==> src/rtl/wash_pkg.sv <==
// Shared encodings for the washing-machine program sequencer:
// state codes (also driven on phase), timer run_state codes and motor codes.
package wash_pkg;

    typedef enum logic [2:0] {
        ST_IDLE  = 3'd0,
        ST_WASH  = 3'd1,
        ST_RINSE = 3'd2,
        ST_SPIN  = 3'd3,
        ST_PAUSE = 3'd4,
        ST_DONE  = 3'd5
    } state_t;

    localparam logic [1:0] RUN_IDLE  = 2'b00;
    localparam logic [1:0] RUN_RUN   = 2'b01;
    localparam logic [1:0] RUN_PAUSE = 2'b10;

    localparam logic [1:0] MOTOR_OFF     = 2'b00;
    localparam logic [1:0] MOTOR_AGITATE = 2'b01;
    localparam logic [1:0] MOTOR_SPIN    = 2'b10;

    // WASH and RINSE share the fill-then-agitate behaviour.
    function automatic logic is_fill(input state_t s);
        return (s == ST_WASH) || (s == ST_RINSE);
    endfunction

endpackage

==> src/rtl/wash_sequencer_btn_edge.sv <==
// Registered rising-edge detector: press pulses one cycle, one edge after
// the button level is first sampled high.
module btn_edge (
    input  logic clk,
    input  logic rst,
    input  logic btn,
    output logic press
);

    logic btn_q;

    always_ff @(posedge clk or posedge rst) begin
        if (rst) begin
            btn_q <= 1'b0;
            press <= 1'b0;
        end else begin
            btn_q <= btn;
            press <= btn & ~btn_q;
        end
    end

endmodule

==> src/rtl/wash_sequencer.sv <==
// Program sequencer: drives the timer run_state, splits rest_time into
// WASH/RINSE/SPIN phases and drives valve, drain, motor and buzzer.
module wash_sequencer
    import wash_pkg::*;
#(
    parameter int RINSE_T  = 20,
    parameter int SPIN_T   = 10,
    parameter int FILL_CYC = 50_000_000,
    parameter int BUZZ_CYC = 200_000_000
) (
    input  logic       clk,
    input  logic       rst,
    input  logic       power_light,
    input  logic       start_pause,
    input  logic       door_open,
    input  logic [6:0] rest_time,
    output logic [1:0] run_state,
    output logic [2:0] phase,
    output logic       water_in,
    output logic       drain,
    output logic [1:0] motor,
    output logic       buzzer
);

    localparam logic [6:0]  TH_RINSE  = 7'(RINSE_T + SPIN_T);
    localparam logic [6:0]  TH_SPIN   = 7'(SPIN_T);
    localparam logic [31:0] FILL_MAX  = 32'(FILL_CYC);
    localparam logic [31:0] BUZZ_LAST = 32'(BUZZ_CYC - 1);

    state_t      state, state_n, saved, saved_n;
    logic [31:0] fill_cnt, fill_n, buzz_cnt, buzz_n;
    logic [1:0]  run_state_n, motor_n;
    logic        water_n, drain_n, buzzer_n;
    logic        press;

    btn_edge u_btn_edge (
        .clk   (clk),
        .rst   (rst),
        .btn   (start_pause),
        .press (press)
    );

    function automatic state_t start_phase(input logic [6:0] rt);
        if (rt > TH_RINSE)
            return ST_WASH;
        else if (rt > TH_SPIN)
            return ST_RINSE;
        else
            return ST_SPIN;
    endfunction

    always_comb begin
        state_n = state;
        saved_n = saved;
        fill_n  = fill_cnt;
        buzz_n  = 32'd0;
        if (!power_light) begin
            state_n = ST_IDLE;
            saved_n = ST_WASH;
            fill_n  = 32'd0;
        end else begin
            case (state)
                ST_IDLE: begin
                    if (press && rest_time != 7'd0 && !door_open)
                        state_n = start_phase(rest_time);
                end
                ST_WASH, ST_RINSE, ST_SPIN: begin
                    if (rest_time == 7'd0) begin
                        state_n = ST_DONE;
                    end else if (door_open || press) begin
                        state_n = ST_PAUSE;
                        saved_n = state;
                    end else if (state == ST_WASH && rest_time <= TH_RINSE) begin
                        state_n = ST_RINSE;
                    end else if (state == ST_RINSE && rest_time <= TH_SPIN) begin
                        state_n = ST_SPIN;
                    end
                end
                ST_PAUSE: begin
                    if (press && !door_open)
                        state_n = saved;
                end
                ST_DONE: begin
                    if (press || buzz_cnt == BUZZ_LAST)
                        state_n = ST_IDLE;
                end
                default: state_n = ST_IDLE;
            endcase

            // fill_cnt counts active fill cycles; frozen while paused, kept on resume.
            if (is_fill(state_n) && state_n != state && state != ST_PAUSE)
                fill_n = 32'd0;
            else if (is_fill(state) && fill_cnt != FILL_MAX)
                fill_n = fill_cnt + 32'd1;

            if (state == ST_DONE && state_n == ST_DONE)
                buzz_n = buzz_cnt + 32'd1;
        end
    end

    // Outputs are decoded from the next state so they register with it.
    always_comb begin
        run_state_n = RUN_IDLE;
        motor_n     = MOTOR_OFF;
        water_n     = 1'b0;
        drain_n     = 1'b0;
        buzzer_n    = 1'b0;
        case (state_n)
            ST_WASH, ST_RINSE: begin
                run_state_n = RUN_RUN;
                water_n     = (fill_n < FILL_MAX);
                motor_n     = water_n ? MOTOR_OFF : MOTOR_AGITATE;
            end
            ST_SPIN: begin
                run_state_n = RUN_RUN;
                drain_n     = 1'b1;
                motor_n     = MOTOR_SPIN;
            end
            ST_PAUSE: run_state_n = RUN_PAUSE;
            ST_DONE:  buzzer_n    = 1'b1;
            default:  run_state_n = RUN_IDLE;
        endcase
    end

    always_ff @(posedge clk or posedge rst) begin
        if (rst) begin
            state     <= ST_IDLE;
            saved     <= ST_WASH;
            fill_cnt  <= 32'd0;
            buzz_cnt  <= 32'd0;
            run_state <= RUN_IDLE;
            water_in  <= 1'b0;
            drain     <= 1'b0;
            motor     <= MOTOR_OFF;
            buzzer    <= 1'b0;
        end else begin
            state     <= state_n;
            saved     <= saved_n;
            fill_cnt  <= fill_n;
            buzz_cnt  <= buzz_n;
            run_state <= run_state_n;
            water_in  <= water_n;
            drain     <= drain_n;
            motor     <= motor_n;
            buzzer    <= buzzer_n;
        end
    end

    assign phase = state;

endmodule

==> config.mk <==
export PLATFORM = asap7
export DESIGN_NAME = wash_sequencer
export DESIGN_NICKNAME = d
export VERILOG_FILES = /design/src/rtl/wash_pkg.sv /design/src/rtl/wash_sequencer_btn_edge.sv /design/src/rtl/wash_sequencer.sv
export SDC_FILE = /design/constraint.sdc
export NUM_CORES = 1
export LEC_CHECK = 0
export CORE_MARGIN = 0.5
export CORE_UTILIZATION = 24
export CORNER = WC
export CTS_CLUSTER_SIZE = 40
export DETAILED_ROUTE_END_ITERATION = 6
export DONT_BUFFER_PORTS = 1
export SETUP_SLACK_MARGIN = 20.0
export SYNTH_ARGS = -nofsm -noshare
export SYNTH_HDL_FRONTEND = slang
export SYNTH_SLANG_ARGS = --single-unit
==> constraint.sdc <==
# times in ps, capacitances in fF
create_clock -name clk -period 740 [get_ports clk]
set_clock_uncertainty 20 [all_clocks]
set_input_delay 111 -clock clk [delete_from_list [all_inputs] [get_ports clk]]
set_output_delay 111 -clock clk [all_outputs]
set_load 5 [all_outputs]
==> results_dict.tcl, run 1 <==
set metrics [dict create \
    status "complete, no violations" \
    num_vias 4369 \
    cp_slowest_cell "DFFASRHQNx1" \
    finalWorstSetupSlack_ps 50.0 \
    diodes 0 \
    htreeDepth 3 \
    cts-resized-gates 0 \
    post-cts-setup-buffers 0 \
    fin_cells 657 \
    grt_pass1_vias 3929 \
    yosys.area_share.xor_xnor_pct 6.72 \
    syn_area_sq_um 64.5 \
    synth_comb_area_leader "simple AND/OR/NAND/NOR gates" \
    crit_required_ps 786 \
    fin_crit_ps 690 \
    hp-class "input port to flop" \
    start_kind "flop" \
    place_congestion 0.562 \
    clockBufferDepth 2 \
    synth_area_per_cell_sq_um 0.146 \
    worstPathMaxFanout 7 \
    synth.top_cell.area_share_pct 45.9 \
    tns_ps 0 \
    fin_area_sq_um 73.5 \
    synth.most_common_cell "DFFASRHQNx1" \
    pre_cts_ws_ps 54.1 \
    drt-pass1-iter-count 4 \
    finalCritPeriodShare_pct 93.2 \
    port_buffers 0 \
    cts.sink_count 78 \
    syn_inst 441 \
    syn2layout_area_growth_pct 14.0 \
    synth_common_cells "DFFASRHQNx1 (78), AND3x1 (65), NAND2x1 (39), INVx1 (31), OR4x1 (24)" \
    synth_compound_area_share_pct 8.57 \
    drv_slew 0 \
    die_h_um 17.4 \
    synth-seq-area-share_pct 45.9 \
    arrival_ps 736 \
    pin_count 22 \
    rows 60 \
    grt_max_degree 42 \
    leakage_uw 0.729 \
    root_buffer "BUFx4" \
    synth.distinct_cells 28 \
    clk_latency_ps 97 \
    initial_core_util_pct 24.4 \
    placed_cells 637 \
    ys_seq_elements 78 \
    worst_pin_slew_ps 192 \
    drtIter0Drc 134 \
    p_per_area_nw_per_um2 1820 \
    cts_buffers 9 \
    critPathTopFamily "simple AND/OR/NAND/NOR gates" \
    ant_nets 0 \
    worst-path-buf-inv 0 \
    post_drt_wl_per_cell_um 1.70 \
    hpwl_um 784 \
    core_sq_um 264 \
    yosys.area.top_type "DFFASRHQNx1" \
    hold_viol_final 0 \
    grt_overflow 0 \
    dieWidth_um 17.4 \
    rsz0062_at_grt "no" \
    ys_async_sr_fraction_pct 100 \
    synthSimpleGateAreaFrac_pct 34.1 \
    ys_warn_count 1 \
    dpl-instance-area_sq_um 71.4 \
    maxSlewHeadroom_pct 40.1 \
    clock.fmax_mhz 1450 \
    grt_pass1_wl_um 1850 \
    drive_gt1_share_pct 22.9 \
    yosys.area_share.adder_pct 0 \
    routed_wirelength_um 1120 \
    nets 544 \
    cpPeakStageDelay_ps 118 \
    drt_drc_violations_left 0 \
    critical_path_class "flop to flop" \
    grt.total_usage_pct 4.68 \
    design.die.area_sq_um 302 \
    crit_path_end_kind "flop" \
    clk_pin_slew_worst_paths_ps 41 \
    via_per_inst 6.65 \
    setup_viol 0 \
    critical_path.cell_chain "OR4x1, OR5x1, OR5x1, XOR2x2, AND5x1, AND4x1, AND4x1, AO22x1" \
    synth_area_leaders "DFFASRHQNx1 (46%), AND3x1 (8.8%), NAND2x1 (5.3%)" \
    synth_top_flop_cell "DFFASRHQNx1" \
    worst_ir_drop_vdd_mv 1.13 \
    maxCapViolations 0 \
    cts_tree "built" \
]
[per-stage QoR]
step,util [%],hold slack [ps],total power [uW]
4_1_cts,27.8,1.29,135
5_1_grt,27.8,9.65,139
6_report,27.8,17.0,134
2_1_floorplan,-,72.1,69.2
3_5_place_dp,27.0,72.2,69.8
3_3_place_gp,27.0,72.2,69.7
[worst paths after layout]
kind,from,cells after the start,slack [ps],end
worst max-delay path,fill_cnt[3],8,50,motor[0]
worst min-delay path,power_light,1,17,saved[1]
worst max register to register,fill_cnt[3],8,50,motor[0]
worst min register to register,u_btn_edge.btn_q,1,71,u_btn_edge.press
max in group asynchronous,rst,3,477,fill_cnt[27]
min in group asynchronous,rst,2,30,saved[1]
[routing by layer]
layer	track usage [%]	wire length, um	vias to the layer above
M1	-	-	1660
M5	1.35	27	0
M2	11.6	491	2498
M3	8.48	526	176
M4	1.66	73	35
M7	0	0	-
M6	0	0	0
[state kept, by name (all words and copies together), names as in the netlist]
name / flops
buzz_cnt: 32
buzzer: 1
drain: 1
fill_cnt: 32
motor: 1
phase: 3
run_state: 2
saved: 3
u_btn_edge.btn_q: 1
u_btn_edge.press: 1
water_in: 1
[area by class of cell]
| class | count | area (sq um) |
|---|---|---|
| fillers | 1178 | 191 |
| multi-input cells | 308 | 31.8 |
| flip-flops and latches | 78 | 29.6 |
| well taps | 120 | 3.50 |
| tie cells | 78 | 3.41 |
| repair buffers | 26 | 1.98 |
| clock buffers | 12 | 1.47 |
| inverters | 31 | 1.39 |
| clock inverters | 4 | 0.335 |
[power by group]
part / switching (uW) / leakage (uW) / total [uW] / internal [uW]
Clock: 34.4 / 0.0310 / 65.2 / 30.8
Combinational: 9.95 / 0.556 / 14.0 / 3.48
Sequential: 0.354 / 0.142 / 54.9 / 54.4
[cells in the final DEF (no fill, tap or decap), types with 10 or more instances in the layout]
cell and instances:
AND2x2 17, AND3x1 65, BUFx2 24, DFFASRHQNx1 78
INVx1 30, NAND2x1 39, NOR2x1 14, OAI21x1 13
OR2x2 21, OR3x1 23, OR4x1 24, OR5x1 15
TIEHIx1 78, XNOR2x2 10, XOR2x2 17
[logic make-up (layout without fill, tap and decap cells)]
group / after synthesis / count (layout)
AND/OR/NAND/NOR: 236 / 236
AO/OA/AOI/OAI: 45 / 45
XOR/XNOR: 27 / 27
buffers and inverters: 54 / 73
other: 1 / 78
flip-flops: 78 / 78
[timing repair]
action	in CTS	in global routing
hold endpoints to repair	28	1
hold buffers	3	1
setup endpoints to repair	0	0
No activity file was read; power rests on OpenSTA's default activity.
==> run 2: changes to the inputs <==
--- a/config.mk
+++ b/config.mk
@@ -6,7 +6,7 @@
 export NUM_CORES = 1
 export LEC_CHECK = 0
 export CORE_MARGIN = 0.5
-export CORE_UTILIZATION = 24
+export CORE_UTILIZATION = 42
 export CORNER = WC
 export CTS_CLUSTER_SIZE = 40
 export DETAILED_ROUTE_END_ITERATION = 6
==> results_dict.tcl, run 2 (synthesis gave the netlist of run 1 again) <==
set metrics [dict create \
    setup_viol 0 \
    syn2layout_area_growth_pct 13.0 \
    start_kind "flop" \
    pin_count 22 \
    place_congestion 0.554 \
    core_sq_um 150 \
    drt-pass1-iter-count 4 \
    hp-class "input port to async pin" \
    routed_wirelength_um 1110 \
    finalCritPeriodShare_pct 94.0 \
    multi_input_area_sq_um 31.8 \
    leakage_uw 0.736 \
    power_uw 139 \
    critical_path_class "flop to flop" \
    cts-resized-gates 0 \
    ff2ff_path_depth 9 \
    num_vias 4399 \
    crit_required_ps 783 \
    clk_pin_slew_worst_paths_ps 35 \
    clk_latency_ps 93 \
    reg.largest.list "buzz_cnt (32), fill_cnt (32)" \
    crit_path_end_kind "flop" \
    r2r_start "fill_cnt[14]" \
    grt.total_usage_pct 8.01 \
    drt_drc_violations_left 0 \
    drive_gt1_share_pct 23.0 \
    grt_max_degree 42 \
    grt_overflow 0 \
    cts.sink_count 78 \
    grt_pass1_wl_um 1860 \
    post_drt_wl_per_cell_um 1.77 \
    clock.fmax_mhz 1440 \
    nFillCells 745 \
    dieWidth_um 13.4 \
    cts_tree "built" \
    root_buffer "BUFx4" \
    rsz0062_at_grt "no" \
    grt_pass1_vias 4078 \
    clockBufferDepth 2 \
    drv_slew 0 \
    placed_cells 609 \
    status "complete, no violations" \
    tns_ps 0 \
    ant_nets 0 \
    r2r_slack_ps 44 \
    port_buffers 0 \
    fin_crit_ps 696 \
    final_cell_mix "DFFASRHQNx1 (78), TIEHIx1 (78), AND3x1 (65)" \
    nets 545 \
    cts_buffers 9 \
    diodes 0 \
    maxSlewHeadroom_pct 42.8 \
    worstPathMaxFanout 7 \
    rows 45 \
    fin_cells 628 \
    initial_core_util_pct 43.1 \
    via_per_inst 7.00 \
    die_h_um 13.4 \
    p_per_area_nw_per_um2 1910 \
    htreeDepth 3 \
    hold_viol_final 0 \
    maxCapViolations 0 \
    worst_pin_slew_ps 183 \
    drtIter0Drc 111 \
    worst_ir_drop_vdd_mv 0.778 \
    arrival_ps 739 \
    hpwl_um 802 \
    r2r_end "water_in" \
    regArea_sq_um 29.6 \
    design.die.area_sq_um 179 \
]
-- run 2: cell type report --
cell class / instances / share of cell area [%]
clock inverters: 1 / 0.120
multi-input cells: 308 / 43.7
flip-flops and latches: 78 / 40.6
well taps: 90 / 3.60
inverters: 31 / 1.90
clock buffers: 15 / 2.64
tie cells: 78 / 4.68
repair buffers: 27 / 2.80
-- run 2: routing by layer --
metal,routed length (um),GRT usage [%],vias to the layer above
M5,24,2.52,0
M7,0,0,-
M6,0,0,0
M3,557,15.6,215
M2,450,19.3,2492
M4,78,1.88,30
M1,-,-,1662
-- run 2: through the flow --
step | hold slack [ps] | setup slack [ps] | area [sq um] | utilization [%]
floorplan | 72.1 | -0.391 | 67.8 | -
global placement | 72.2 | 52.8 | 70.6 | 47.2
finish | 9.31 | 44.2 | 72.9 | 48.7
global route | 5.38 | 28.0 | 72.9 | 48.7
CTS | 7.62 | 45.6 | 72.9 | 48.7
detailed placement | 72.2 | 48.7 | 70.6 | 47.2
-- run 2: what timing repair did --
| action | in CTS | in global routing |
|---|---|---|
| hold buffers | 3 | 0 |
| setup buffers | 0 | 0 |
| endpoints found under the hold margin | 28 | 0 |
-- run 2: report_power, final --
group	internal [uW]	leakage [uW]	switching, uW
combinational	3.44	0.559	9.84
sequential	54.5	0.142	0.373
clock	38.1	0.0356	32.5
total	96.0	0.736	42.7
-- run 2: worst max-delay path, stage by stage, from the launching register on --
cell and delay (ps):
DFFASRHQNx1 114, OR4x1 72, OR5x1 105, OR4x1 84, BUFx2 50, OR4x1 61
OA21x2 28, OR5x1 74, AND3x1 36, AOI211x1 21
-- run 2: how the worst max path moves through the flow --
stage	from	depth (start not counted)	end
6_report	fill_cnt[14]	9	water_in
3_3_place_gp	fill_cnt[15]	9	water_in
4_1_cts	fill_cnt[14]	9	water_in
3_5_place_dp	fill_cnt[3]	8	motor[0]
5_1_grt	fill_cnt[14]	9	water_in
2_1_floorplan	buzz_cnt[0]	9	buzz_cnt[31]
==> run 3: changes to the inputs <==
--- a/config.mk
+++ b/config.mk
@@ -8,9 +8,12 @@
 export CORE_MARGIN = 0.5
 export CORE_UTILIZATION = 42
 export CORNER = WC
+export CTS_BUF_LIST = BUFx4_ASAP7_75t_R
 export CTS_CLUSTER_SIZE = 40
 export DETAILED_ROUTE_END_ITERATION = 6
 export DONT_BUFFER_PORTS = 1
+export GPL_TIMING_DRIVEN = 0
+export RECOVER_POWER = 25
 export SETUP_SLACK_MARGIN = 20.0
 export SYNTH_ARGS = -nofsm -noshare
 export SYNTH_HDL_FRONTEND = slang
==> results_dict.tcl, run 3 (synthesis gave the netlist of run 1 again) <==
set metrics [dict create \
    post_drt_wl_per_cell_um 1.77 \
    hpwl_um 822 \
    grt.total_usage_pct 8.16 \
    final_cell_mix "DFFASRHQNx1 (78), TIEHIx1 (78), AND3x1 (65)" \
    clockBufferDepth 2 \
    die_h_um 13.4 \
    worstPathMaxFanout 8 \
    start_kind "flop" \
    htreeDepth 3 \
    grt_pass1_wl_um 1870 \
    ff2ff_path_depth 9 \
    r2r_slack_ps 31 \
    critical_path.cell_chain "OR4x1, OR4x1, OR4x1, BUFx2, XOR2x2, AND5x1, AND4x1, AND4x1, AO22x1" \
    worst_pin_slew_ps 229 \
    cpPeakStageDelay_ps 117 \
    whs_path_depth 2 \
    hold_viol_final 0 \
    grt_pass1_vias 4111 \
    drtIter0Drc 88 \
    cp.depth 9 \
    via_per_inst 6.92 \
    num_vias 4542 \
    multi_input_area_sq_um 31.9 \
    setup_viol 0 \
    ant_nets 0 \
    hold_ws_ps 21.7 \
    rsz0062_at_grt "yes" \
    drive_gt1_share_pct 26.7 \
    nFillCells 785 \
    place_congestion 0.554 \
    initial_core_util_pct 43.1 \
    hp-class "input port to flop" \
    cp_slowest_cell "DFFASRHQNx1" \
    cts.sink_count 78 \
    core_sq_um 150 \
    port_buffers 0 \
    design.die.area_sq_um 179 \
    fin_cells 656 \
    cts_tree "built" \
    r2r_end "motor[0]" \
    regArea_sq_um 29.6 \
    cts_buffers 9 \
    root_buffer "BUFx4" \
    crit_required_ps 786 \
    p_per_area_nw_per_um2 1690 \
    startpoint "fill_cnt[2]" \
    nets 573 \
    worst-path-buf-inv 1 \
    reg.largest.list "buzz_cnt (32), fill_cnt (32)" \
    rows 45 \
    syn2layout_area_growth_pct 15.5 \
    crit_path_end_kind "flop" \
    crit_top_cell "OR4x1" \
    clk_pin_slew_worst_paths_ps 36 \
    finalCritPeriodShare_pct 95.8 \
    drt_drc_violations_left 0 \
    dieWidth_um 13.4 \
    status "complete, no violations" \
    diodes 0 \
    power_uw 126 \
    placed_cells 610 \
    clock.fmax_mhz 1410 \
    min_to "u_btn_edge.btn_q" \
    holdCritStartpoint "start_pause" \
    drt-pass1-iter-count 4 \
    grt_overflow 0 \
    critical_path_class "flop to flop" \
    r2r_start "fill_cnt[2]" \
    fin_crit_ps 709 \
    maxSlewHeadroom_pct 28.5 \
    clk_latency_ps 96 \
    critPathTopFamily "simple AND/OR/NAND/NOR gates" \
    leakage_uw 0.768 \
    drv_slew 0 \
    worst_ir_drop_vdd_mv 0.639 \
    maxCapViolations 0 \
    grt_max_degree 34 \
    arrival_ps 755 \
    pin_count 22 \
    routed_wirelength_um 1160 \
]
-- run 3: cell types whose count changed in the layout (fill, tap and decap cells not counted) --
cell / before / now
BUFx4: 9 / 10
BUFx4f: 0 / 1
BUFx3: 0 / 5
BUFx10: 2 / 0
AND2x2: 17 / 16
INVx3: 1 / 3
INVx1: 30 / 31
AND2x4: 0 / 1
BUFx8: 3 / 0
INVx4: 1 / 2
BUFx6f: 1 / 0
BUFx2: 27 / 49
INVx2: 0 / 1
-- run 3: worst reg2reg max path, stage by stage (launching register included) --
cell	delay, ps
DFFASRHQNx1	117
OR4x1	82
OR4x1	88
OR4x1	64
BUFx2	48
XOR2x2	61
AND5x1	61
AND4x1	58
AND4x1	49
AO22x1	34
-- run 3: final cells by class --
type | instances | area share (%)
Buffer | 23 | 2.33
Clock buffer | 10 | 1.37
Clock inverter | 6 | 0.607
Inverter | 31 | 1.82
Multi-Input combinational cell | 308 | 42.8
Sequential cell | 78 | 39.7
Tap cell | 90 | 3.53
Tie cell | 78 | 4.58
Timing Repair Buffer | 32 | 3.21
-- run 3: worst max path at each step --
stage | to | slack, ps
CTS | fill_cnt[4] | 17
detailed placement | buzz_cnt[31] | -29
finish | motor[0] | 31
floorplan | buzz_cnt[31] | -0.4
global placement | buzz_cnt[31] | -28
global route | motor[0] | 18
-- run 3: what timing repair did --
| item | 4_1_cts | 5_1_grt |
|---|---|---|
| gates resized for setup | 2 | 1 |
| hold buffers | 3 | 1 |
| pin swaps | 7 | 2 |
| cloned | 0 | 0 |
| setup buffers | 16 | 10 |
| hold endpoints to repair | 16 | 7 |
| setup endpoints to repair | 5 | 3 |
-- run 3: through the flow --
step | utilization [%] | setup TNS (ps) | setup WS (ps) | instance area (sq um)
2_1_floorplan | - | -0.391 | -0.391 | 67.8
3_3_place_gp | 47.1 | -54.3 | -28.3 | 70.5
3_5_place_dp | 47.6 | -62.9 | -29.1 | 71.2
4_1_cts | 49.5 | 0 | 17.1 | 74.1
5_1_grt | 49.8 | 0 | 17.8 | 74.4
6_report | 49.8 | 0 | 30.9 | 74.4
-- run 3: routing by layer --
metal	GRT usage, %	part of all wire, %	routed length, um
M2	18.1	40	461
M3	17.0	52	605
M4	2.30	5.9	69
M5	2.35	2.2	26
M6	0	0	0
M7	0	0	0
-- run 3: where the power goes --
part / internal (uW) / leakage (uW) / switching [uW]
clock: 21.7 / 0.0232 / 34.3
sequential: 54.4 / 0.142 / 0.315
combinational: 3.98 / 0.603 / 10.6
total: 80.1 / 0.768 / 45.2
